This run uses the ASAP7 PDK with modified .lib files. The gates' delay, capacitance and power values were changed, so the results differ from those of the original ASAP7. The other PDK files (.lef, .gds, wire RC) are unchanged.

==> config.mk <==
export PLATFORM = asap7
export DESIGN_NAME = ccip_mmio_responder_flat
export DESIGN_NICKNAME = d
export VERILOG_FILES = /design/src/rtl/ase_pkg.sv /design/src/rtl/ccip_mmio_responder_if.sv /design/src/rtl/ccip_mmio_rsp_pipe.sv /design/src/rtl/ccip_mmio_responder.sv /design/src/flat_wrapper.sv
export SDC_FILE = /design/constraint.sdc
export NUM_CORES = 1
export LEC_CHECK = 0
export BC_NLDM_LIB_FILES = /design/modified/asap7sc7p5t_AO_RVT_FF_nldm_211120.lib /design/modified/asap7sc7p5t_INVBUF_RVT_FF_nldm_220122.lib /design/modified/asap7sc7p5t_OA_RVT_FF_nldm_211120.lib /design/modified/asap7sc7p5t_SIMPLE_RVT_FF_nldm_211120.lib /design/modified/asap7sc7p5t_SEQ_RVT_FF_nldm_220123.lib
export BUFFER_PORTS_ARGS = -buffer_cell BUFx2_ASAP7_75t_R
export CAP_MARGIN = 15
export CORE_AREA = 1 1 39.8 40
export CORNER = BC
export DETAILED_ROUTE_END_ITERATION = 10
export DIE_AREA = 0 0 40.8 41
export GPL_ROUTABILITY_DRIVEN = 0
export GPL_TIMING_DRIVEN = 0
export MAX_ROUTING_LAYER = M5
export PLACE_DENSITY_LB_ADDON = 0.08
export SLEW_MARGIN = 10
export SYNTH_ARGS = -nofsm -noshare
export SYNTH_HDL_FRONTEND = slang
export SYNTH_HIERARCHICAL = 1
export SYNTH_MINIMUM_KEEP_SIZE = 0
export SYNTH_SLANG_ARGS = --single-unit
==> constraint.sdc <==
# times in ps, capacitances in fF
create_clock -name clk -period 307 [get_ports clk]
set_clock_uncertainty 15 [all_clocks]
set_input_delay 30.7 -clock clk [delete_from_list [all_inputs] [get_ports clk]]
set_output_delay 30.7 -clock clk [all_outputs]
set_load 1 [all_outputs]
==> src/rtl/ase_pkg.sv <==
// Shared CCI-P MMIO types, CSR map and length encodings for the ASE MMIO responder.
package ase_pkg;

   localparam int unsigned CCIP_DATA_WIDTH        = 512;
   localparam int unsigned CCIP_MMIO_RDDATA_WIDTH = 64;

   localparam int unsigned CSR_DFH      = 0;
   localparam int unsigned CSR_AFUID_L  = 1;
   localparam int unsigned CSR_AFUID_H  = 2;
   localparam int unsigned CSR_STATUS   = 3;
   localparam int unsigned CSR_WRCOUNT  = 4;
   localparam int unsigned CSR_FIRST_RW = 5;

   localparam logic [1:0] MMIO_LEN_4B  = 2'b00;
   localparam logic [1:0] MMIO_LEN_8B  = 2'b01;
   localparam logic [1:0] MMIO_LEN_64B = 2'b10;

   typedef logic [27:0] RxHdr_t;

   typedef struct packed {
      logic [15:0] index;
      logic [1:0]  len;
      logic        rsvd;
      logic [8:0]  tid;
   } CfgHdr_t;

   typedef struct packed {
      logic [8:0] tid;
   } MMIOHdr_t;

   typedef struct packed {
      logic        valid;
      logic [8:0]  tid;
      logic [63:0] data;
   } rspEntry_t;

endpackage

==> src/rtl/ccip_mmio_responder_if.sv <==
// C0 Rx MMIO request / C2 Tx MMIO response bundle between the CCI-P bridge and the responder.
interface ccip_mmio_responder_if;
   import ase_pkg::*;

   RxHdr_t                              C0RxHdr;
   logic                                C0RxMMIOWrValid;
   logic                                C0RxMMIORdValid;
   logic [CCIP_DATA_WIDTH-1:0]          C0RxData;
   MMIOHdr_t                            C2TxHdr;
   logic                                C2TxMMIORdValid;
   logic [CCIP_MMIO_RDDATA_WIDTH-1:0]   C2TxData;

   modport master (
      output C0RxHdr, C0RxMMIOWrValid, C0RxMMIORdValid, C0RxData,
      input  C2TxHdr, C2TxMMIORdValid, C2TxData
   );

   modport slave (
      input  C0RxHdr, C0RxMMIOWrValid, C0RxMMIORdValid, C0RxData,
      output C2TxHdr, C2TxMMIORdValid, C2TxData
   );

endinterface

==> src/rtl/ccip_mmio_rsp_pipe.sv <==
// Fixed-latency delay line for MMIO read responses; clr drops everything in flight.
module ccip_mmio_rsp_pipe
   import ase_pkg::*;
#(
   parameter int unsigned RSP_LATENCY = 2
) (
   input  logic      clk,
   input  logic      clr,
   input  rspEntry_t inEntry,
   output rspEntry_t outEntry
);

   rspEntry_t stageQ [RSP_LATENCY];

   always_ff @(posedge clk) begin
      if (clr) begin
         for (int unsigned i = 0; i < RSP_LATENCY; i++) stageQ[i] <= '0;
      end else begin
         stageQ[0] <= inEntry;
         for (int unsigned i = 1; i < RSP_LATENCY; i++) stageQ[i] <= stageQ[i-1];
      end
   end

   assign outEntry = stageQ[RSP_LATENCY-1];

endmodule

==> src/rtl/ccip_mmio_responder.sv <==
// CCI-P MMIO endpoint: CSR bank, write counter and fixed-latency read responses on C2.
// Define MMIO_RSP_ERRCHK_EN for the sticky mmio_err protocol checker and strict 8B alignment.
module ccip_mmio_responder
   import ase_pkg::*;
#(
   parameter int unsigned  NUM_CSR     = 8,
   parameter logic [15:0]  CSR_BASE    = 16'h0000,
   parameter int unsigned  RSP_LATENCY = 2,
   parameter logic [63:0]  DFH_VALUE   = 64'h0,
   parameter logic [127:0] AFU_ID      = 128'h0
) (
   input  logic                    clk,
   input  logic                    SoftReset,
   ccip_mmio_responder_if.slave    mmio,
   input  logic [63:0]             afu_status,
   output logic [NUM_CSR*64-1:0]   csr_scratch,
   output logic                    mmio_err
);

   localparam int unsigned SelW = $clog2(NUM_CSR);

   CfgHdr_t        hdr;
   logic [16:0]    relIdx;
   logic           inRange;
   logic [SelW-1:0] csrSel;
   logic           dwSel, len4, len8, lenOk, misalign;
   logic           wrValid, rdValid, wrHit;
   logic [63:0]    wrData, csrVal, rdData;
   logic [63:0]    rwQ [NUM_CSR];
   logic [31:0]    wrCountQ;
   logic [63:0]    statusQ;
   rspEntry_t      rspIn, rspOut;

   assign hdr     = CfgHdr_t'(mmio.C0RxHdr);
   assign relIdx  = {1'b0, hdr.index} - {1'b0, CSR_BASE};
   assign inRange = !relIdx[16] && (relIdx < 17'(2 * NUM_CSR));
   assign csrSel  = relIdx[SelW:1];
   assign dwSel   = relIdx[0];
   assign len4    = (hdr.len == MMIO_LEN_4B);
   assign len8    = (hdr.len == MMIO_LEN_8B);
   assign lenOk   = len4 || len8;
   assign wrValid = mmio.C0RxMMIOWrValid;
   assign rdValid = mmio.C0RxMMIORdValid;
   assign wrData  = mmio.C0RxData[63:0];

`ifdef MMIO_RSP_ERRCHK_EN
   assign misalign = len8 && hdr.index[0];
`else
   assign misalign = 1'b0;
`endif

   assign wrHit = wrValid && inRange && lenOk && !misalign &&
                  (csrSel >= SelW'(CSR_FIRST_RW));

   always_comb begin
      csrVal = '0;
      if (csrSel == SelW'(CSR_DFH))          csrVal = DFH_VALUE;
      else if (csrSel == SelW'(CSR_AFUID_L)) csrVal = AFU_ID[63:0];
      else if (csrSel == SelW'(CSR_AFUID_H)) csrVal = AFU_ID[127:64];
      else if (csrSel == SelW'(CSR_STATUS))  csrVal = afu_status;
      else if (csrSel == SelW'(CSR_WRCOUNT)) csrVal = {32'b0, wrCountQ};
      else begin
         for (int unsigned k = CSR_FIRST_RW; k < NUM_CSR; k++) begin
            if (csrSel == SelW'(k)) csrVal = rwQ[k];
         end
      end
   end

   // Bad requests still answer (with zero) so software never waits forever.
   always_comb begin
      rdData = '0;
      if (inRange && lenOk && !misalign) begin
         rdData = len8 ? csrVal : {32'b0, (dwSel ? csrVal[63:32] : csrVal[31:0])};
      end
   end

   always_comb begin
      rspIn.valid = rdValid && !wrValid;
      rspIn.tid   = hdr.tid;
      rspIn.data  = rspIn.valid ? rdData : 64'h0;
   end

   always_ff @(posedge clk) begin
      if (SoftReset) begin
         for (int unsigned k = 0; k < NUM_CSR; k++) rwQ[k] <= '0;
         wrCountQ <= '0;
         statusQ  <= '0;
      end else begin
         statusQ <= afu_status;
         if (wrHit) begin
            wrCountQ <= wrCountQ + 32'd1;
            for (int unsigned k = CSR_FIRST_RW; k < NUM_CSR; k++) begin
               if (csrSel == SelW'(k)) begin
                  if (len8)       rwQ[k]        <= wrData;
                  else if (dwSel) rwQ[k][63:32] <= wrData[31:0];
                  else            rwQ[k][31:0]  <= wrData[31:0];
               end
            end
         end
      end
   end

   ccip_mmio_rsp_pipe #(
      .RSP_LATENCY(RSP_LATENCY)
   ) u_pipe (
      .clk     (clk),
      .clr     (SoftReset),
      .inEntry (rspIn),
      .outEntry(rspOut)
   );

   assign mmio.C2TxMMIORdValid = rspOut.valid;
   assign mmio.C2TxHdr.tid     = rspOut.tid;
   assign mmio.C2TxData        = rspOut.data;

   always_comb begin
      csr_scratch = '0;
      csr_scratch[CSR_DFH*64     +: 64] = DFH_VALUE;
      csr_scratch[CSR_AFUID_L*64 +: 64] = AFU_ID[63:0];
      csr_scratch[CSR_AFUID_H*64 +: 64] = AFU_ID[127:64];
      csr_scratch[CSR_STATUS*64  +: 64] = statusQ;
      csr_scratch[CSR_WRCOUNT*64 +: 64] = {32'b0, wrCountQ};
      for (int unsigned k = CSR_FIRST_RW; k < NUM_CSR; k++) csr_scratch[k*64 +: 64] = rwQ[k];
   end

`ifdef MMIO_RSP_ERRCHK_EN
   logic errQ, errEvent;

   assign errEvent = ((wrValid || rdValid) && (!lenOk || misalign || !inRange)) ||
                     (wrValid && inRange && (csrSel < SelW'(CSR_FIRST_RW))) ||
                     (wrValid && rdValid);

   always_ff @(posedge clk) begin
      if (SoftReset)     errQ <= 1'b0;
      else if (errEvent) errQ <= 1'b1;
   end

   assign mmio_err = errQ;
`else
   assign mmio_err = 1'b0;
`endif

   logic unusedBits;
   assign unusedBits = ^{mmio.C0RxData[CCIP_DATA_WIDTH-1:64], hdr.rsvd};

endmodule

==> src/flat_wrapper.sv <==
// flat-port wrapper written by rule: the top's interface ports become plain ports
module ccip_mmio_responder_flat import ase_pkg::*;
#(
   parameter int unsigned  NUM_CSR     = 8,
   parameter logic [15:0]  CSR_BASE    = 16'h0000,
   parameter int unsigned  RSP_LATENCY = 2,
   parameter logic [63:0]  DFH_VALUE   = 64'h0,
   parameter logic [127:0] AFU_ID      = 128'h0
)
  (clk, SoftReset, afu_status, csr_scratch, mmio_err, mmio_C0RxHdr, mmio_C0RxMMIOWrValid, mmio_C0RxMMIORdValid, mmio_C0RxData, mmio_C2TxHdr, mmio_C2TxMMIORdValid, mmio_C2TxData);
  ccip_mmio_responder_if mmio_i ();
  input  logic clk;
  input  logic SoftReset;
  input  logic [63:0] afu_status;
  output logic [NUM_CSR*64-1:0] csr_scratch;
  output logic mmio_err;
  input wire logic [$bits(mmio_i.C0RxHdr)-1:0] mmio_C0RxHdr;
  input wire logic [$bits(mmio_i.C0RxMMIOWrValid)-1:0] mmio_C0RxMMIOWrValid;
  input wire logic [$bits(mmio_i.C0RxMMIORdValid)-1:0] mmio_C0RxMMIORdValid;
  input wire logic [$bits(mmio_i.C0RxData)-1:0] mmio_C0RxData;
  output wire logic [$bits(mmio_i.C2TxHdr)-1:0] mmio_C2TxHdr;
  output wire logic [$bits(mmio_i.C2TxMMIORdValid)-1:0] mmio_C2TxMMIORdValid;
  output wire logic [$bits(mmio_i.C2TxData)-1:0] mmio_C2TxData;
  assign mmio_i.C0RxHdr = mmio_C0RxHdr;
  assign mmio_i.C0RxMMIOWrValid = mmio_C0RxMMIOWrValid;
  assign mmio_i.C0RxMMIORdValid = mmio_C0RxMMIORdValid;
  assign mmio_i.C0RxData = mmio_C0RxData;
  assign mmio_C2TxHdr = mmio_i.C2TxHdr;
  assign mmio_C2TxMMIORdValid = mmio_i.C2TxMMIORdValid;
  assign mmio_C2TxData = mmio_i.C2TxData;
  ccip_mmio_responder #(.NUM_CSR(NUM_CSR), .CSR_BASE(CSR_BASE), .RSP_LATENCY(RSP_LATENCY), .DFH_VALUE(DFH_VALUE), .AFU_ID(AFU_ID)) u_core (.clk(clk), .SoftReset(SoftReset), .mmio(mmio_i), .afu_status(afu_status), .csr_scratch(csr_scratch), .mmio_err(mmio_err));
endmodule
==> asap7_excerpts/config.mk <==
# Excerpt of asap7/config.mk
# A value set with ?= is a default, which the design's own settings replace.
export DONT_USE_CELLS          = *x1p*_ASAP7* *xp*_ASAP7*
export DONT_USE_CELLS          += SDF* ICG*
export IO_PLACER_H             ?= M4
export IO_PLACER_V             ?= M5
export MIN_ROUTING_LAYER       ?= M2
export MIN_CLK_ROUTING_LAYER   ?= M4
export MAX_ROUTING_LAYER       ?= M7
==> asap7_excerpts/tech.lef <==
# Excerpt of asap7/lef/asap7_tech_1x_201209.lef
LAYER M1
  TYPE ROUTING ;
  DIRECTION VERTICAL ;
  PITCH 0.036 ;
  WIDTH 0.018 ;
END M1
LAYER M2
  TYPE ROUTING ;
  DIRECTION HORIZONTAL ;
  WIDTH 0.018 ;
  PITCH 0.045 0.036 ;
END M2
LAYER M3
  TYPE ROUTING ;
  DIRECTION VERTICAL ;
  PITCH 0.036 ;
  WIDTH 0.018 ;
END M3
LAYER M4
  TYPE ROUTING ;
  DIRECTION HORIZONTAL ;
  PITCH 0.048 ;
  WIDTH 0.024 ;
END M4
LAYER M5
  TYPE ROUTING ;
  DIRECTION VERTICAL ;
  PITCH 0.048 ;
  WIDTH 0.024 ;
END M5
LAYER M6
  TYPE ROUTING ;
  DIRECTION HORIZONTAL ;
  PITCH 0.064 ;
  WIDTH 0.032 ;
END M6
LAYER M7
  TYPE ROUTING ;
  DIRECTION VERTICAL ;
  PITCH 0.064 ;
  WIDTH 0.032 ;
  TYPE ROUTING ;
  DIRECTION VERTICAL ;
END M7
# Excerpt of asap7/lef/asap7sc7p5t_28_R_1x_220121a.lef
SITE asap7sc7p5t
  CLASS CORE ;
  SIZE 0.054 BY 0.270 ;
END asap7sc7p5t
==> asap7_excerpts/setRC.tcl <==
# Excerpt of asap7/setRC.tcl
# Resistance in kohm and capacitance in fF, per um of wire. Final timing uses extracted values instead.
set_layer_rc -layer M2 -resistance 4.62311E-02 -capacitance 1.84542E-01
set_layer_rc -layer M3 -resistance 3.63251E-02 -capacitance 1.53955E-01
set_layer_rc -layer M4 -resistance 2.03083E-02 -capacitance 1.89434E-01
set_layer_rc -layer M5 -resistance 1.93005E-02 -capacitance 1.71593E-01
set_layer_rc -layer M6 -resistance 1.18619E-02 -capacitance 1.76146E-01
set_layer_rc -layer M7 -resistance 1.25311E-02 -capacitance 1.47030E-01
set_wire_rc -signal -resistance 3.23151E-02 -capacitance 1.73323E-01
set_wire_rc -clock -resistance 5.13971E-02 -capacitance 1.44549E-01
==> asap7_excerpts/modified/cells.lib <==
/* Modified .lib (not the original ASAP7 values) */
/* An excerpt, not the whole library; the values are the modified ones that the flow read. It holds,
   for a selection of cell families, the type with the most total area after synthesis of the first
   run. Some cells of the worst setup path after layout of the first run are included. Some of that
   path's arcs have their delay table, with only the index points near the path's slews and loads.
   Further tables are examples, with their first few index points only. Units and nominal
   conditions, the same in each file, are given once. Other cells, attributes and tables are
   omitted. */
/* /design/modified/asap7sc7p5t_AO_RVT_FF_nldm_211120.lib (modified) */
library (asap7sc7p5t_AO_RVT_FF_nldm_211120) {
  delay_model : table_lookup;
  capacitive_load_unit (1,ff);
  leakage_power_unit : "1pW";
  time_unit : "1ps";
  voltage_unit : "1V";
  input_threshold_pct_fall : 50;
  input_threshold_pct_rise : 50;
  nom_voltage : 0.77;
  output_threshold_pct_fall : 50;
  output_threshold_pct_rise : 50;
  slew_lower_threshold_pct_fall : 10;
  slew_lower_threshold_pct_rise : 10;
  slew_upper_threshold_pct_fall : 90;
  slew_upper_threshold_pct_rise : 90;
  lu_table_template (delay_template_7x7_x1) {
    variable_1 : input_net_transition;
    variable_2 : total_output_net_capacitance;
  }
  cell (AO221x1_ASAP7_75t_R) {
    area : 0.1458;
    leakage_power () {
      value : 82.2921;
    }
    pin (Y) {
      direction : output;
      function : "(A1 * A2) + (B1 * B2) + (C)";
      timing () {
        related_pin : "A1";
        timing_sense : positive_unate;
        timing_type : combinational;
        cell_rise (delay_template_7x7_x1) {
          index_1 ("5, 10");
          index_2 ("0.72, 1.44, 2.88");
          values ( \
            "14.3247, 16.163, 19.3221", \
            "15.2878, 17.1286, 20.297" \
          );
        }
      }
    }
    pin (A1) {
      direction : input;
      capacitance : 0.807573;
    }
    pin (A2) {
      direction : input;
      capacitance : 0.754926;
    }
    pin (B1) {
      direction : input;
      capacitance : 0.87847;
    }
    pin (B2) {
      direction : input;
      capacitance : 0.827882;
    }
    pin (C) {
      direction : input;
      capacitance : 0.822994;
    }
  }
}
/* /design/modified/asap7sc7p5t_INVBUF_RVT_FF_nldm_220122.lib (modified) */
library (asap7sc7p5t_INVBUF_RVT_FF_nldm_211120) {
  lu_table_template (delay_template_7x7_x1) {
    variable_1 : input_net_transition;
    variable_2 : total_output_net_capacitance;
  }
  power_lut_template (power_template_7x7_x1) {
    variable_1 : input_transition_time;
    variable_2 : total_output_net_capacitance;
  }
  cell (BUFx2_ASAP7_75t_R) {
    area : 0.0729;
    leakage_power () {
      value : 90.4577;
    }
    pin (Y) {
      direction : output;
      function : "A";
      timing () {
        related_pin : "A";
        timing_sense : positive_unate;
        timing_type : combinational;
        cell_rise (delay_template_7x7_x1) {
          index_1 ("5, 10, 20, 40, 80");
          index_2 ("1.44, 2.88, 5.76, 11.52, 23.04, 46.08");
          values ( \
            "11.5497, 13.6312, 17.3222, 24.3062, 38.0356, 65.3889", \
            "12.9375, 15.0137, 18.7069, 25.6897, 39.4153, 66.7651", \
            "15.3969, 17.4602, 21.1441, 28.1258, 41.8612, 69.2076", \
            "18.7359, 20.8656, 24.5616, 31.61, 45.3514, 72.6934", \
            "23.0435, 25.2914, 29.0738, 36.0699, 49.8949, 77.2607" \
          );
        }
        cell_fall (delay_template_7x7_x1) {
          index_1 ("5, 10, 20");
          index_2 ("1.44, 2.88, 5.76, 11.52, 23.04");
          values ( \
            "12.0556, 14.045, 17.4789, 23.7267, 35.8395", \
            "13.5297, 15.5206, 18.9282, 25.1741, 37.3003", \
            "16.3427, 18.3415, 21.7515, 27.9594, 40.079" \
          );
        }
      }
      internal_power () {
        related_pin : "A";
        rise_power (power_template_7x7_x1) {
          index_1 ("5, 10, 20");
          index_2 ("1.44, 2.88");
          values ( \
            "0.376263, 0.393434", \
            "0.365, 0.379952", \
            "0.355438, 0.365884" \
          );
        }
      }
    }
    pin (A) {
      direction : input;
      capacitance : 0.755925;
    }
  }
  cell (INVx1_ASAP7_75t_R) {
    area : 0.04374;
    leakage_power () {
      value : 18.5912;
    }
    pin (Y) {
      direction : output;
      function : "!A";
      timing () {
        related_pin : "A";
        timing_sense : negative_unate;
        timing_type : combinational;
        cell_rise (delay_template_7x7_x1) {
          index_1 ("10, 20, 40");
          index_2 ("2.88, 5.76, 11.52, 23.04");
          values ( \
            "7.42704, 11.9108, 20.809, 38.5749", \
            "9.48384, 13.97, 22.8399, 40.5644", \
            "12.65, 18.0591, 27.0696, 44.865" \
          );
        }
      }
    }
    pin (A) {
      direction : input;
      capacitance : 0.96404;
    }
  }
}
/* /design/modified/asap7sc7p5t_OA_RVT_FF_nldm_211120.lib (modified) */
library (asap7sc7p5t_OA_RVT_FF_nldm_211120) {
  lu_table_template (delay_template_7x7_x1) {
    variable_1 : input_net_transition;
    variable_2 : total_output_net_capacitance;
  }
  cell (OA21x2_ASAP7_75t_R) {
    area : 0.10206;
    leakage_power () {
      value : 125.497;
    }
    pin (Y) {
      direction : output;
      function : "(A1 * B) + (A2 * B)";
      timing () {
        related_pin : "A1";
        timing_sense : positive_unate;
        timing_type : combinational;
        cell_rise (delay_template_7x7_x1) {
          index_1 ("5, 10, 20");
          index_2 ("1.44, 2.88, 5.76");
          values ( \
            "10.7305, 12.4666, 15.4406", \
            "11.7331, 13.4697, 16.4413", \
            "13.6555, 15.3742, 18.3397" \
          );
        }
      }
    }
    pin (A1) {
      direction : input;
      capacitance : 0.754396;
    }
    pin (A2) {
      direction : input;
      capacitance : 0.791158;
    }
    pin (B) {
      direction : input;
      capacitance : 0.776312;
    }
  }
}
/* /design/modified/asap7sc7p5t_SIMPLE_RVT_FF_nldm_211120.lib (modified) */
library (asap7sc7p5t_SIMPLE_RVT_FF_nldm_250407) {
  lu_table_template (delay_template_7x7) {
    variable_1 : input_net_transition;
    variable_2 : total_output_net_capacitance;
  }
  power_lut_template (power_template_7x7) {
    variable_1 : input_transition_time;
    variable_2 : total_output_net_capacitance;
  }
  cell (AND2x2_ASAP7_75t_R) {
    area : 0.08748;
    cell_leakage_power : 90.4756;
    leakage_power () {
      value : 90.4756;
    }
    pin (Y) {
      direction : output;
      function : "(A * B)";
      timing () {
        related_pin : "B";
        timing_sense : positive_unate;
        timing_type : combinational;
        cell_rise (delay_template_7x7) {
          index_1 ("40, 80, 160");
          index_2 ("1.44, 2.88, 5.76");
          values ( \
            "16.206, 18.0673, 21.2812", \
            "19.5545, 21.4499, 24.6879", \
            "23.5554, 25.6103, 28.9315" \
          );
        }
      }
      internal_power () {
        related_pin : "B";
        rise_power (power_template_7x7) {
          index_1 ("5, 10, 20");
          index_2 ("1.44, 2.88, 5.76");
          values ( \
            "0.646771, 0.668369, 0.689157", \
            "0.636991, 0.65587, 0.678761", \
            "0.624683, 0.63636, 0.660881" \
          );
        }
      }
    }
    pin (A) {
      direction : input;
      capacitance : 0.763461;
    }
    pin (B) {
      direction : input;
      capacitance : 0.778965;
    }
  }
  cell (NAND2x1_ASAP7_75t_R) {
    area : 0.08748;
    cell_leakage_power : 49.6555;
    leakage_power () {
      value : 49.6555;
    }
    pin (Y) {
      direction : output;
      function : "(!A) + (!B)";
      timing () {
        related_pin : "A";
        timing_sense : negative_unate;
        timing_type : combinational;
        cell_rise (delay_template_7x7) {
          index_1 ("5, 10, 20");
          index_2 ("0.72, 1.44, 2.88");
          values ( \
            "4.42032, 5.5616, 7.7801", \
            "5.35457, 6.50267, 8.73628", \
            "7.00775, 8.37381, 10.6955" \
          );
        }
      }
    }
    pin (A) {
      direction : input;
      capacitance : 1.14372;
    }
    pin (B) {
      direction : input;
      capacitance : 1.14538;
    }
  }
  cell (NOR2x1_ASAP7_75t_R) {
    area : 0.08748;
    cell_leakage_power : 31.1936;
    leakage_power () {
      value : 31.1936;
    }
    pin (Y) {
      direction : output;
      function : "(!A * !B)";
      timing () {
        related_pin : "A";
        timing_sense : negative_unate;
        timing_type : combinational;
        cell_rise (delay_template_7x7) {
          index_1 ("5, 10, 20");
          index_2 ("0.72, 1.44, 2.88");
          values ( \
            "5.62883, 7.19599, 10.2612", \
            "6.63989, 8.25707, 11.3376", \
            "7.94246, 9.87059, 13.2935" \
          );
        }
      }
    }
    pin (A) {
      direction : input;
      capacitance : 1.27464;
    }
    pin (B) {
      direction : input;
      capacitance : 1.2919;
    }
  }
  cell (OR4x1_ASAP7_75t_R) {
    area : 0.10206;
    cell_leakage_power : 40.9741;
    leakage_power () {
      value : 40.9741;
    }
    pin (Y) {
      direction : output;
      function : "(A) + (B) + (C) + (D)";
      timing () {
        related_pin : "A";
        timing_sense : positive_unate;
        timing_type : combinational;
        cell_rise (delay_template_7x7) {
          index_1 ("5, 10");
          index_2 ("0.72, 1.44, 2.88");
          values ( \
            "6.24284, 7.53182, 9.9492", \
            "7.13484, 8.42537, 10.8498" \
          );
        }
      }
    }
    pin (A) {
      direction : input;
      capacitance : 0.886856;
    }
    pin (B) {
      direction : input;
      capacitance : 0.828421;
    }
    pin (C) {
      direction : input;
      capacitance : 0.826651;
    }
    pin (D) {
      direction : input;
      capacitance : 0.851098;
    }
  }
  cell (TIELOx1_ASAP7_75t_R) {
    area : 0.04374;
    cell_leakage_power : 1.26447;
    leakage_power () {
      value : 1.26447;
    }
    pin (L) {
      direction : output;
      function : "0";
    }
  }
  cell (XNOR2x2_ASAP7_75t_R) {
    area : 0.16038;
    cell_leakage_power : 128.123;
    leakage_power () {
      value : 128.123;
    }
    pin (Y) {
      direction : output;
      function : "(A * B) + (!A * !B)";
      timing () {
        related_pin : "A";
        timing_sense : non_unate;
        timing_type : combinational;
        cell_rise (delay_template_7x7) {
          index_1 ("5, 10, 20");
          index_2 ("1.44, 2.88, 5.76");
          values ( \
            "14.5147, 16.1019, 18.9514", \
            "15.3235, 16.9144, 19.7611", \
            "16.739, 18.328, 21.182" \
          );
        }
      }
    }
    pin (A) {
      direction : input;
      capacitance : 1.49349;
    }
    pin (B) {
      direction : input;
      capacitance : 1.39979;
    }
  }
}
/* /design/modified/asap7sc7p5t_SEQ_RVT_FF_nldm_220123.lib (modified) */
library (asap7sc7p5t_SEQ_RVT_FF_nldm_220123) {
  lu_table_template (delay_template_7x7) {
    variable_1 : input_net_transition;
    variable_2 : total_output_net_capacitance;
  }
  power_lut_template (passive_power_template_7x1) {
    variable_1 : input_transition_time;
  }
  cell (DFFHQNx1_ASAP7_75t_R) {
    area : 0.2916;
    leakage_power () {
      value : 132.614;
    }
    pin (QN) {
      direction : output;
      function : "IQN";
      timing () {
        related_pin : "CLK";
        timing_sense : non_unate;
        timing_type : rising_edge;
        cell_rise (delay_template_7x7) {
          index_1 ("5, 10, 20");
          index_2 ("0.72, 1.44, 2.88");
          values ( \
            "21.2656, 23.3643, 26.7957", \
            "22.2565, 24.3302, 27.7655", \
            "23.8718, 25.9718, 29.4025" \
          );
        }
      }
    }
    pin (CLK) {
      direction : input;
      capacitance : 0.52201;
      internal_power () {
        when : "(!D * !QN)";
        fall_power (passive_power_template_7x1) {
          index_1 ("5, 10");
          values ( \
            "0.985416, 0.977462" \
          );
        }
      }
    }
    pin (D) {
      direction : input;
      capacitance : 0.62135;
    }
    ff (IQN,IQNN) {
      clocked_on : "CLK";
      next_state : "!D";
    }
  }
}
(results with the modified .lib)
# ---- Word-level counts from Yosys, hierarchy flattened
# Memory sizes are Yosys's and may differ from the RTL's.
# Index checks and enable logic that the tools add are counted.
dict set report classes {
  n_eq_ne 8
  n_mul 0
  shift 0
  reduce_logical 9
  n_div 0
  n_addsub 1
  bitwise 11
  n_mux 67
  n_lt_le_gt_ge 2
}
# op n
set ops {}
lappend ops {{$mux W64} 14}
lappend ops {{$mux W32} 7}
lappend ops {{$mux W74} 2}
lappend ops {{$mux W1} 44}
lappend ops {{$add A32 B1 Y32 const B} 1}
lappend ops {{$lt A16 B5 Y1 const B} 1}
lappend ops {{$eq A3 B3 Y1 const B} 4}
lappend ops {{$or A1 B1 Y1} 11}
lappend ops {{$eq A3 B2 Y1 const B} 2}
lappend ops {{$logic_and A1 B1 Y1} 5}
lappend ops {{$eq A3 B1 Y1 const B} 1}
lappend ops {{$ge A3 B3 Y1 const B} 1}
lappend ops {{$logic_not A3 Y1} 1}
lappend ops {{$eq A2 B1 Y1 const B} 1}
lappend ops {{$logic_not A2 Y1} 1}
lappend ops {{$logic_not A1 Y1} 1}
lappend ops {{$logic_or A1 B1 Y1} 1}
dict set report totals {
  elab_cells 102
  rom_bits 0
  regBits 96
  mem_bits_rw 660
  out_inout_bits 587
  latchBits 0
  in_bits 608
  memories 2
}
# name depth width read_ports rd_clocked_by_memory_dff wr line_no
set mem_list {}
lappend mem_list {u_core.rwQ 8 64 3 0 8 ccip_mmio_responder.sv:29} ;# logic [63:0] rwQ [NUM_CSR];
lappend mem_list {u_core.u_pipe.stageQ 2 74 2 0 2 ccip_mmio_rsp_pipe.sv:13} ;# rspEntry_t stageQ [RSP_LATENCY];

# ---- Longest topological paths before layout
# Gate-level depths: netlist of the first run.
dict set report depth {
  depth_word 14
  depth_mapped 9
  depth_no_buf 6
}

# ---- Hierarchy
# The synthesis of the first run kept the hierarchy.
# module n_inst area_each_um2 seq_area_each_um2 cells_each
set by_module_without_submodules {}
lappend by_module_without_submodules {ccip_mmio_responder 1 225.800 83.981 1817}
lappend by_module_without_submodules {ccip_mmio_rsp_pipe 1 67.520 43.157 461}

# ---- Least setup slack after synthesis of the first run
# OpenSTA, ideal clock, no wires.
dict set report synth_path {
  path_type {input to register}
  start {in mmio_C0RxHdr[22]}
  end {mem u_core/u_pipe/stageQ[0][41] (netlist name)}
  slack_ps 123.7
  setup_ps 9.3
  path_buffers 1
  stages 7
  t_arrival_ps 159.0
  t_required_ps 282.7
  cell_sequence {OR4x1 NOR3x1 AND3x1 NAND2x1 BUFx3 NOR2x1 AND2x2}
}
# element line_no
set synth_rtl {}
lappend synth_rtl {{from (decl)} flat_wrapper.sv:17} ;# input wire logic [$bits(mmio_i.C0RxHdr)-1:0] mmio_C0RxHdr;
lappend synth_rtl {{to (decl)} ccip_mmio_rsp_pipe.sv:13}

# ---- Worst setup path in the final report of the first run
dict set report layout_path {
  start {in SoftReset}
  end {reg u_core.statusQ[15]}
}
# element line_no
set layout_rtl {}
lappend layout_rtl {{from (decl)} flat_wrapper.sv:13} ;# input logic SoftReset;
lappend layout_rtl {{to (signal assigned)} ccip_mmio_responder.sv:89} ;# statusQ <= afu_status;
lappend layout_rtl {{to (decl)} ccip_mmio_responder.sv:31} ;# logic [63:0] statusQ;
# No word-level cell between the ends.

# ---- Cells and area after synthesis of the first run, for the excerpt's cell types
# cell n total_area_um2
set synth_cell_usage {}
lappend synth_cell_usage {DFFHQNx1 436 127.138}
lappend synth_cell_usage {BUFx2 389 28.358}
lappend synth_cell_usage {AND2x2 191 16.709}
lappend synth_cell_usage {INVx1 370 16.184}
lappend synth_cell_usage {AO221x1 93 13.559}
lappend synth_cell_usage {OA21x2 93 9.492}
lappend synth_cell_usage {NOR2x1 94 8.223}
lappend synth_cell_usage {NAND2x1 50 4.374}
lappend synth_cell_usage {OR4x1 21 2.143}
lappend synth_cell_usage {XNOR2x2 11 1.764}
lappend synth_cell_usage {TIELOx1 1 0.044}
lappend synth_cell_usage {{types not in the excerpt (32)} 529 65.333}
lappend synth_cell_usage {{all cells} 2278 293.320}

# ---- Worst setup path after layout of the first run, arc by arc
# Loads are pin plus wire capacitance. Wire resistance can move a delay away from a plain table lookup.
dict set report layout_path_start {
  path_type {input to register}
  input_arrival_ps 30.7
}
# cell arc edges input_wire_delay_ps input_slew_ps fanout load_fF cell_delay_ps
set layout_arcs {}
lappend layout_arcs {BUFx2 {A -> Y} {fall -> fall} 0.1 0.4 1 1.11 10.2}
lappend layout_arcs {BUFx2 {A -> Y} {fall -> fall} 0.2 5.6 1 1.44 12.1}
lappend layout_arcs {BUFx2 {A -> Y} {fall -> fall} 0.4 6.5 2 3.52 14.9}
lappend layout_arcs {BUFx2 {A -> Y} {fall -> fall} 1.0 11.9 6 7.93 20.9}
lappend layout_arcs {INVx1 {A -> Y} {fall -> rise} 2.0 22.9 6 5.83 14.4}
lappend layout_arcs {BUFx2 {A -> Y} {rise -> rise} 0.7 23.5 10 12.48 28.9}
lappend layout_arcs {BUFx2 {A -> Y} {rise -> rise} 2.6 38.9 10 20.20 37.2}
lappend layout_arcs {BUFx2 {A -> Y} {rise -> rise} 4.7 64.1 10 19.21 41.4}
lappend layout_arcs {AND2x2 {B -> Y} {rise -> rise} 6.0 61.0 1 0.84 17.2}
lappend layout_arcs {BUFx2 {A -> Y} {rise -> rise} 0.1 5.9 1 0.67 10.7}
dict set report layout_capture {
  t_arrival_ps 256.1
  t_required_ps 355.8
  slack_ps 99.7
}

(results with the modified .lib)
==> impl_results.md, run 1 <==
* Worst Hold Slack at -0.316 ps
* Leakage Power at 263 nW
* Startpoint Class: input pin
* Clk buf depth at 3
* Status: finished, violations left
* Starting Density at 19.5%
* Clock sinks at 436
* Clk pin slew, worst setup/hold paths at 18 ps
* Antenna-violating nets left at 0
* Final Setup Violations at 0
* Async SR Flop Fraction at 0%
* Share of post-route cells with drive strength above 1 at 57.4%
* CP required at 356 ps
* Aggregate global-route resource usage at 12.8%
* Fin cells at 4229
* Hold WC Path Type: flip-flop to flip-flop
* First-pass GRT wire length at 18600 um
* Final Hold Viols at 1
* Post-synth top area share at 43.3%
* Fmax at 4820 MHz
* Adder-Cell Fraction of Synth Area at 0%
* Vias at 27100
* Total negative slack at 0 ps
* Yosys warning total at 34
* Final Cycle Share at 67.5%
* Nets at 4460
* Antenna diodes at 0
* Worst-margin pin slew at 75.3 ps
* Wirelength per Cell at 3.41 um
* Initial DRC count at 608
* Die area at 1670 um^2
* Placeable core region at 1510 um^2
* RSZ-0062 raised after global routing: false
* Syn avg cell area at 0.129 um^2
* Vias in the first global route at 24700
* Max-Cap Viols at 0
* P per Cell Area at 14400 nW/um^2
* Port bufs at 518
* Seq cells post-synth at 436
* Yosys top cell by area: DFFHQNx1
* Post-synth cell types at 43
* Final HPWL DP at 11500 um
* Cells after Synth at 2278
* Chip height at 41 um
* Max FO, Critical Path at 10
* Drt drc at 0
* Top post-synthesis cells by area: DFFHQNx1 (43%), BUFx2 (9.7%), AND2x2 (5.7%)
* Die X at 40.8 um
* Cell area after synthesis at 293 um^2
* XOR/XNOR Fraction of Synth Area at 0.601%
* Failing checks: hold timing
* Worst-skew pair later-pin latency at 78 ps
* Largest net degree at the start of global routing at 31
* Synth Flop Type: DFFHQNx1
* Pins Over Slew Limit at 0
* Inserted Clock Buffers at 23
* Grt ovf at 0
* Inst Count DP at 3381
* Area delta synth->final at 43.4%
* Max IR drop VDD at 6.38 mV
* Worst R2R Setup Slack at 116 ps
* Via density at 6.41
* H-tree depth at 1
* Worst Path Arrival at 256 ps
* CTS tree: done
* Simple-Gate Fraction of Synth Area at 17.8%
* Most frequent cells after synthesis: DFFHQNx1 (436), BUFx2 (389), INVx1 (370), AND2x2 (191), NOR2x1 (94)
* Fin crit period at 207 ps
* Sequential fraction of the synthesis area at 43.3%
* Count leader, synth: DFFHQNx1
* # rows at 144
* Largest family of logic cells by synthesized area: compound AO/OA/AOI/OAI gates
* Max_slew headroom at 76.5%
* Crit end category: flip-flop
* Detailed Route WL at 14400 um
* WS Path Type: input pin to flip-flop
* Compound-cell area share of the yosys netlist at 20.5%
* Clock Tree Root: BUFx8
* First-pass iteration count of the detailed router at 4
* Ports at 1195
through the flow:
stage / setup slack (ps) / utilization [%] / total power, mW / area [um^2] / hold WS, ps
6_report: 99.7 / 27.9 / 6.06 / 421 / -0.316
5_1_grt: 98.9 / 27.9 / 6.18 / 421 / 1.30
4_1_cts: 104 / 27.3 / 6.04 / 412 / -30.6
3_5_place_dp: 54.4 / 23.3 / 3.59 / 351 / 7.20
3_3_place_gp: 52.1 / 23.3 / 3.59 / 351 / 7.34
2_1_floorplan: 124 / - / 3.37 / 303 / 6.68
sequential cells by signal, summed over array words and instances, names as in the netlist:
name	count
u_core/wrCountQ	32
u_core/statusQ	64
u_core/u_pipe/stageQ	148
u_core/rwQ	192
power breakdown:
part	switching, mW	leakage [nW]	internal, mW
Combinational	0.363	191	0.528
Clock	0.922	9.22	1.33
Sequential	0.00897	63.0	2.90
Total	1.29	263	4.76
per-layer routing:
| layer | part of all wire (%) | wire length, um | track usage (%) | vias to the layer above |
|---|---|---|---|---|
| M1 | - | - | - | 10200 |
| M2 | 38 | 5500 | 20.9 | 14700 |
| M3 | 48 | 6940 | 20.5 | 1765 |
| M4 | 9.2 | 1330 | 3.78 | 535 |
| M5 | 4.6 | 668 | 2.62 | 0 |
| M6 | 0 | 0 | - | 0 |
| M7 | 0 | 0 | - | - |
worst max-delay path, cell delays in order:
cell    delay (ps)
BUFx2           10
BUFx2           12
BUFx2           15
BUFx2           21
INVx1           14
BUFx2           29
BUFx2           37
BUFx2           41
AND2x2          17
BUFx2           11
final cells by class:
class | instances | area [um^2]
clock buffer | 27 | 8.22
tie | 225 | 9.84
inverter | 372 | 16.3
buffer | 447 | 35.8
timing repair buffer | 1325 | 96.6
tap | 361 | 10.5
fill | 7217 | 1090
sequential | 436 | 127
multi-input combinational | 1022 | 114
clock inverter | 14 | 2.16
what timing repair did:
action	in CTS	in global routing
resized for setup	0	0
hold buffers	685	122
setup buffers	0	0
hold endpoints to repair	411	72
logic make-up (layout without fill, tap and decap cells):
| logic type | count (synthesis) | in the layout |
|---|---|---|
| buffers and inverters | 819 | 2185 |
| AND/OR/NAND/NOR | 544 | 544 |
| AO/OA/AOI/OAI | 467 | 467 |
| flip-flops | 436 | 436 |
| XOR/XNOR | 11 | 11 |
| other | 1 | 225 |
layout by cell type, fill, tap and decap left out, types with 3 or more instances in the layout:
| cell | netlist | final |
|---|---|---|
| AND2x2 | 191 | 191 |
| AND2x4 | 9 | 9 |
| AND3x1 | 77 | 77 |
| AND4x1 | 7 | 7 |
| AND5x1 | 6 | 6 |
| AO21x1 | 41 | 41 |
| AO221x1 | 93 | 93 |
| AO222x2 | 22 | 22 |
| AO32x1 | 23 | 23 |
| AOI211x1 | 11 | 11 |
| AOI21x1 | 12 | 12 |
| AOI221x1 | 12 | 12 |
| AOI22x1 | 8 | 8 |
| BUFx12f | 5 | 5 |
| BUFx16f | 0 | 24 |
| BUFx2 | 389 | 1714 |
| BUFx3 | 24 | 24 |
| BUFx4f | 7 | 7 |
| BUFx6f | 22 | 22 |
| BUFx8 | 0 | 3 |
| DFFHQNx1 | 436 | 436 |
| INVx1 | 370 | 372 |
| INVx2 | 2 | 3 |
| NAND2x1 | 50 | 50 |
| NOR2x1 | 94 | 94 |
| NOR3x1 | 37 | 37 |
| OA211x2 | 31 | 31 |
| OA21x2 | 93 | 93 |
| OA222x2 | 33 | 33 |
| OAI21x1 | 79 | 79 |
| OAI22x1 | 6 | 6 |
| OR2x2 | 7 | 7 |
| OR3x1 | 23 | 23 |
| OR4x1 | 21 | 21 |
| OR5x1 | 14 | 14 |
| TIELOx1 | 1 | 225 |
| XNOR2x2 | 11 | 11 |
path summary, 6_finish.rpt:
kind                                             startpoint                           to  cells after the start
worst max-delay path                              SoftReset           u_core/statusQ[15]                     10
worst min-delay path            u_core/u_pipe/stageQ[0][13]  u_core/u_pipe/stageQ[0][87]                      1
worst max register to register           u_core/wrCountQ[1]          u_core/wrCountQ[25]                      6
worst min register to register  u_core/u_pipe/stageQ[0][13]  u_core/u_pipe/stageQ[0][87]                      1
(Power assumes the default switching activity.)
==> run 2, diff against run 1 <==
- clock period: 307 -> 210 ps (I/O delays scaled with it)
(results with the modified .lib)
==> impl_results.md, run 2 (synthesis gave the netlist of run 1 again) <==
* Status: finished, violations left (unchanged)
* Failing checks: hold timing (unchanged)
* Slowest CP cell: BUFx2 (unchanged)
* Antenna diodes at 0 (unchanged)
* Area delta synth->final at 46.0% (was 43.4%)
* Final Cycle Share at 94.0%
* First-pass iteration count of the detailed router at 5 (was 4)
* Fin crit period at 197 ps
* Pint at 7.02 mW (was 4.76 mW)
* Final Setup Violations at 0 (unchanged)
* Ports at 1195 (unchanged)
* Cell chain of the critical path: BUFx2 -> BUFx2 -> BUFx2 -> BUFx2 -> INVx1 -> BUFx2 -> BUFx2 -> BUFx2 -> AND2x2 -> BUFx2 (unchanged)
* Startpoint Class: input pin (unchanged)
* WP buf/inv at 9 (unchanged)
* Combinational Power Share at 15.4% (was 14.7%)
* Clk buf depth at 3 (unchanged)
* WS Path Type: input pin to flip-flop (unchanged)
* CP dominant cell by count: BUFx2 (unchanged)
* Seq pwr share at 47.7% (was 48.1%)
* Wirelength per Cell at 3.35 um (was 3.41 um)
* First-pass GRT wire length at 18600 um (about the same)
* Top reg by flops: u_core/rwQ (unchanged)
* RSZ-0062 raised after global routing: false (unchanged)
* Placeable core region at 1510 um^2 (unchanged)
* Number of setup buffers added after CTS at 0 (unchanged)
* Hold WC Path Type: flip-flop to flip-flop (unchanged)
* Worst R2R Setup Slack at 19 ps (was 116 ps)
* Commonest non-fill, non-tap cell in the layout: BUFx2 (unchanged)
* Worst Hold Path Cells at 1 (unchanged)
* Crit end category: flip-flop (unchanged)
* Filler Cell Count at 7243 (was 7217)
* Vias in the first global route at 24600 (was 24700)
* Worst reg2reg startpoint: u_core/wrCountQ[1] (unchanged)
* Drt drc at 0 (unchanged)
* P per Cell Area at 20900 nW/um^2 (was 14400 nW/um^2)
* Via density at 6.35 (was 6.41)
* Worst Hold Path EP: u_core/u_pipe/stageQ[0][87] (unchanged)
* Inserted Clock Buffers at 23 (unchanged)
* Reg2reg end: u_core/wrCountQ[14] (was u_core/wrCountQ[25])
* Pins Over Slew Limit at 0 (unchanged)
* Die area at 1670 um^2 (unchanged)
* CP required at 259 ps (was 356 ps)
* CTS tree: done (unchanged)
* Max IR drop VDD at 10.4 mV (was 6.38 mV)
* Inst Count DP at 3381 (unchanged)
* Initial DRC count at 689 (was 608)
* Detailed Route WL at 14500 um (was 14400 um)
* Aggregate global-route resource usage at 12.8% (about the same)
* # rows at 144 (unchanged)
* Clock Power Share at 37.0% (was 37.2%)
* Clk pin slew, worst setup/hold paths at 18 ps (about the same)
* Critical hold path startpoint: u_core/u_pipe/stageQ[0][13] (unchanged)
* Antenna-violating nets left at 0 (unchanged)
* R2R depth at 6 (unchanged)
* Max FO, Critical Path at 10 (unchanged)
* Die X at 40.8 um (unchanged)
* CTS Hold Bufs at 687 (was 685)
* Worst-skew pair later-pin latency at 77 ps (was 78 ps)
* Max-Cap Viols at 0 (unchanged)
* Clock sinks at 436 (unchanged)
* Vias at 27500 (was 27100)
* H-tree depth at 1 (unchanged)
* Nets at 4565 (was 4460)
* Worst Path Arrival at 246 ps (was 256 ps)
* Port bufs at 518 (unchanged)
* Post-CTS sizing at 0 (unchanged)
* Switch Pwr at 1.91 mW (was 1.29 mW)
* Biggest regs: u_core/rwQ x192, u_core/u_pipe/stageQ x148, u_core/statusQ x64 (unchanged)
* Fin cells at 4334 (was 4229)
* Max_slew headroom at 76.3% (was 76.5%)
* Largest net degree at the start of global routing at 31 (unchanged)
* Design Power at 8.93 mW (was 6.06 mW)
* Cell family with most CP delay: buffers and inverters (unchanged)
* Share of post-route cells with drive strength above 1 at 58.5% (was 57.4%)
* Worst Hold Slack at -0.639 ps (was -0.316 ps)
* Final HPWL DP at 11500 um (unchanged)
* Leakage Power at 268 nW (was 263 nW)
* Sw frac at 21.4% (about the same)
* Most frequent cells in the layout: BUFx2 (1819), DFFHQNx1 (436), INVx1 (372), TIELOx1 (225), AND2x2 (191) (was BUFx2 (1714), DFFHQNx1 (436), INVx1 (372), TIELOx1 (225), AND2x2 (191))
* Slowest stage delay, CP at 42 ps (was 41 ps)
* Chip height at 41 um (unchanged)
* Grt ovf at 0 (unchanged)
* Clock Tree Root: BUFx8 (unchanged)
* Total negative slack at 0 ps (unchanged)
* Worst-margin pin slew at 75.9 ps (was 75.3 ps)
* Fin util at 28.4% (was 27.9%)
* Max FFs per register at 192 (unchanged)
* Fmax at 5060 MHz
* Final Hold Viols at 1 (unchanged)
* Starting Density at 19.5% (unchanged)
## run 2: power groups by stage
| stage | registers [mW] | clock network, mW | logic, mW |
|---|---|---|---|
| floorplan | 4.40 | 0 | 0.526 |
| global placement | 4.40 | 0 | 0.843 |
| detailed placement | 4.40 | 0 | 0.845 |
| CTS | 4.26 | 3.35 | 1.22 |
| global route | 4.25 | 3.43 | 1.42 |
| finish | 4.26 | 3.30 | 1.37 |
## run 2: worst max-delay path by stage
stage,from,endpoint,cells after the start
after floorplan,u_core/wrCountQ[1],u_core/wrCountQ[14],6
after global placement,SoftReset,u_core/statusQ[15],7
after detailed placement,SoftReset,u_core/statusQ[15],7
after CTS,u_core/wrCountQ[19],csr_scratch[275],3
after global routing,SoftReset,u_core/statusQ[15],10
final,SoftReset,u_core/statusQ[14],10
## run 2: final cells by class
class	count	area (um^2)	share of cell area [%]
Sequential cell	436	127	29.7
Multi-Input combinational cell	1022	114	26.6
Timing Repair Buffer	1430	104	24.3
Buffer	447	35.8	8.36
Inverter	372	16.3	3.81
Tap cell	361	10.5	2.46
Tie cell	225	9.84	2.30
Clock buffer	27	8.22	1.92
Clock inverter	14	2.16	0.504
## run 2: routing by layer
layer / vias up / routed length [um] / part of all wire (%) / global-route usage [%]
M7: - / 0 / 0 / -
M6: 0 / 0 / 0 / -
M5: 0 / 682 / 4.7 / 2.59
M4: 535 / 1270 / 8.7 / 3.68
M3: 1752 / 6970 / 48 / 20.5
M2: 14900 / 5590 / 39 / 21.0
M1: 10400 / - / - / -
## run 2: stage by stage
step,instance area (um^2),worst slack (ps)
finish,428,12.5
global route,428,11.6
CTS,412,16.5
detailed placement,351,-32.9
global placement,351,-35.2
floorplan,303,34.9
==> run 3, diff against run 2 <==
- CORE_AREA: 1 1 39.8 40 -> 1 1 39.7 39.9
- DIE_AREA: 0 0 40.8 41 -> 0 0 40.7 40.9
(results with the modified .lib)
==> impl_results.md, run 3 (synthesis gave the netlist of run 1 again) <==
* M3 Wirelength at 7050 um (was 6970 um)
* Fin cells at 4324 (was 4334)
* Pins Over Slew Limit at 0 (unchanged)
* Post-route cell area at 427 um^2 (was 428 um^2)
* M4 routed WL at 1130 um (was 1270 um)
* Top reg by flops: u_core/rwQ (unchanged)
* M2 wire length at 5790 um (was 5590 um)
* DR top layer: M5 (unchanged)
* Design Power at 9.02 mW (was 8.93 mW)
* Status: finished clean (was finished, violations left)
* Worst-skew pair later-pin latency at 76 ps (was 77 ps)
* # rows at 143 (was 144)
* Max FO, Critical Path at 10 (unchanged)
* Port bufs at 518 (unchanged)
* Nets at 4560 (was 4565)
* WS Path Type: input pin to flip-flop (unchanged)
* Inserted Clock Buffers at 23 (unchanged)
* Clk buf depth at 3 (unchanged)
* Die X at 40.7 um (was 40.8 um)
* CP required at 257 ps (was 259 ps)
* Fmax at 5160 MHz (was 5060 MHz)
* Worst Path Arrival at 240 ps (was 246 ps)
* Commonest non-fill, non-tap cell in the layout: BUFx2 (unchanged)
* Clock sinks at 436 (unchanged)
* Final Setup Violations at 0 (unchanged)
* Fin crit period at 194 ps (was 197 ps)
* Most frequent cells in the layout: BUFx2 (1815), DFFHQNx1 (436), INVx1 (371), TIELOx1 (225), AND2x2 (191) (was BUFx2 (1819), DFFHQNx1 (436), INVx1 (372), TIELOx1 (225), AND2x2 (191))
* Max_slew headroom at 77.0% (was 76.3%)
* Starting Density at 19.6% (was 19.5%)
* Fin util at 28.6% (was 28.4%)
* Clock Tree Root: BUFx8 (unchanged)
* Placeable core region at 1490 um^2 (was 1510 um^2)
* Worst Hold Slack at 1.63 ps (was -0.639 ps)
* Ports at 1195 (unchanged)
* CP dominant cell by count: BUFx2 (unchanged)
* Die area at 1660 um^2 (was 1670 um^2)
* Hold WC Path Type: flip-flop to flip-flop (unchanged)
* Max IR drop VDD at 9.03 mV (was 10.4 mV)
* Detailed Route WL at 14600 um (was 14500 um)
* Final HPWL DP at 11500 um (about the same)
* Chip height at 40.9 um (was 41 um)
* Antenna-violating nets left at 0 (unchanged)
* Clk pin slew, worst setup/hold paths at 19 ps (was 18 ps)
* Worst-margin pin slew at 73.5 ps (was 75.9 ps)
* Via density at 6.42 (was 6.35)
* Startpoint Class: input pin (unchanged)
* Drt drc at 0 (unchanged)
* Inst Count DP at 3378 (was 3381)
* Leakage Power at 268 nW (about the same)
* Crit end category: flip-flop (unchanged)
* Filler Cell Count at 7220 (was 7243)
* Slowest CP cell: BUFx2 (unchanged)
* First-pass iteration count of the detailed router at 4 (was 5)
* Vias at 27800 (was 27500)
* Wirelength per Cell at 3.39 um (was 3.35 um)
* Vias in the first global route at 24600 (about the same)
* Aggregate global-route resource usage at 13.0% (was 12.8%)
* Initial DRC count at 575 (was 689)
* Max FFs per register at 192 (unchanged)
* H-tree depth at 1 (unchanged)
* First-pass GRT wire length at 18800 um (was 18600 um)
* Biggest regs: u_core/rwQ x192, u_core/u_pipe/stageQ x148, u_core/statusQ x64 (unchanged)
* Cell chain of the critical path: BUFx2 -> BUFx2 -> BUFx2 -> BUFx2 -> INVx1 -> BUFx2 -> BUFx2 -> BUFx2 -> AND2x2 -> BUFx2 (unchanged)
* Final Hold Viols at 0 (was 1)
* Final Cycle Share at 92.2% (was 94.0%)
* P per Cell Area at 21100 nW/um^2 (was 20900 nW/um^2)
* CTS tree: done (unchanged)
* Placed cell area at 351 um^2 (about the same)
* Grt ovf at 0 (unchanged)
* Slowest stage delay, CP at 37 ps (was 42 ps)
* Area delta synth->final at 45.7% (was 46.0%)
* RSZ-0062 raised after global routing: false (unchanged)
* Largest net degree at the start of global routing at 30 (was 31)
* Antenna diodes at 0 (unchanged)
* Share of post-route cells with drive strength above 1 at 58.5% (about the same)
* Max-Cap Viols at 0 (unchanged)
==> run 3: repair_timing <==
action,CTS,global route
setup buffers,0,0
resized for setup,0,0
hold buffers,685,222
hold endpoints to repair,420,129
==> run 3: worst max-delay path, delay by kind of cell <==
kind,cells,cell delay (ps)
and+or+nand+nor,1,18
buffers and inverters,9,182
==> run 3: cell type report <==
cell class              instances  area (um^2)  area share (%)
multi-input cells            1022          114            26.7
tie cells                     225         9.84            2.30
flip-flops and latches        436          127            29.7
repair buffers               1425          104            24.3
clock buffers                  32         9.17            2.15
clock inverters                 7        0.802           0.188
plain buffers                 447         35.8            8.37
well taps                     358         10.4            2.44
inverters                     372         16.3            3.81
==> run 3: path summary, 6_finish.rpt <==
path                                                   from                            to  slack, ps  depth (start not counted)
worst max register to register           u_core/wrCountQ[1]           u_core/wrCountQ[14]         17                          6
worst max-delay path                              SoftReset            u_core/statusQ[19]         16                         10
worst min-delay path            u_core/u_pipe/stageQ[0][48]  u_core/u_pipe/stageQ[0][122]          2                          1
worst min register to register  u_core/u_pipe/stageQ[0][48]  u_core/u_pipe/stageQ[0][122]          2                          1
==> run 3: where the power goes <==
group | switching [mW] | internal (mW)
clock network | 1.30 | 2.09
logic | 0.547 | 0.826
registers | 0.0132 | 4.24
==> run 3: metal layers <==
metal  GRT usage (%)  vias up
M7                 -        -
M6                 -        0
M5              2.47        0
M4              3.17      543
M3              20.9     1796
M2              21.8    15100
M1                 -    10400
==> run 3: per-stage QoR <==
| step | setup TNS [ps] | worst slack (ps) |
|---|---|---|
| 6_report | 0 | 16.3 |
| 5_1_grt | 0 | 13.7 |
| 4_1_cts | 0 | 16.1 |
| 3_5_place_dp | -1183 | -25.2 |
| 3_3_place_gp | -1138 | -24.8 |
| 2_1_floorplan | 0 | 34.9 |
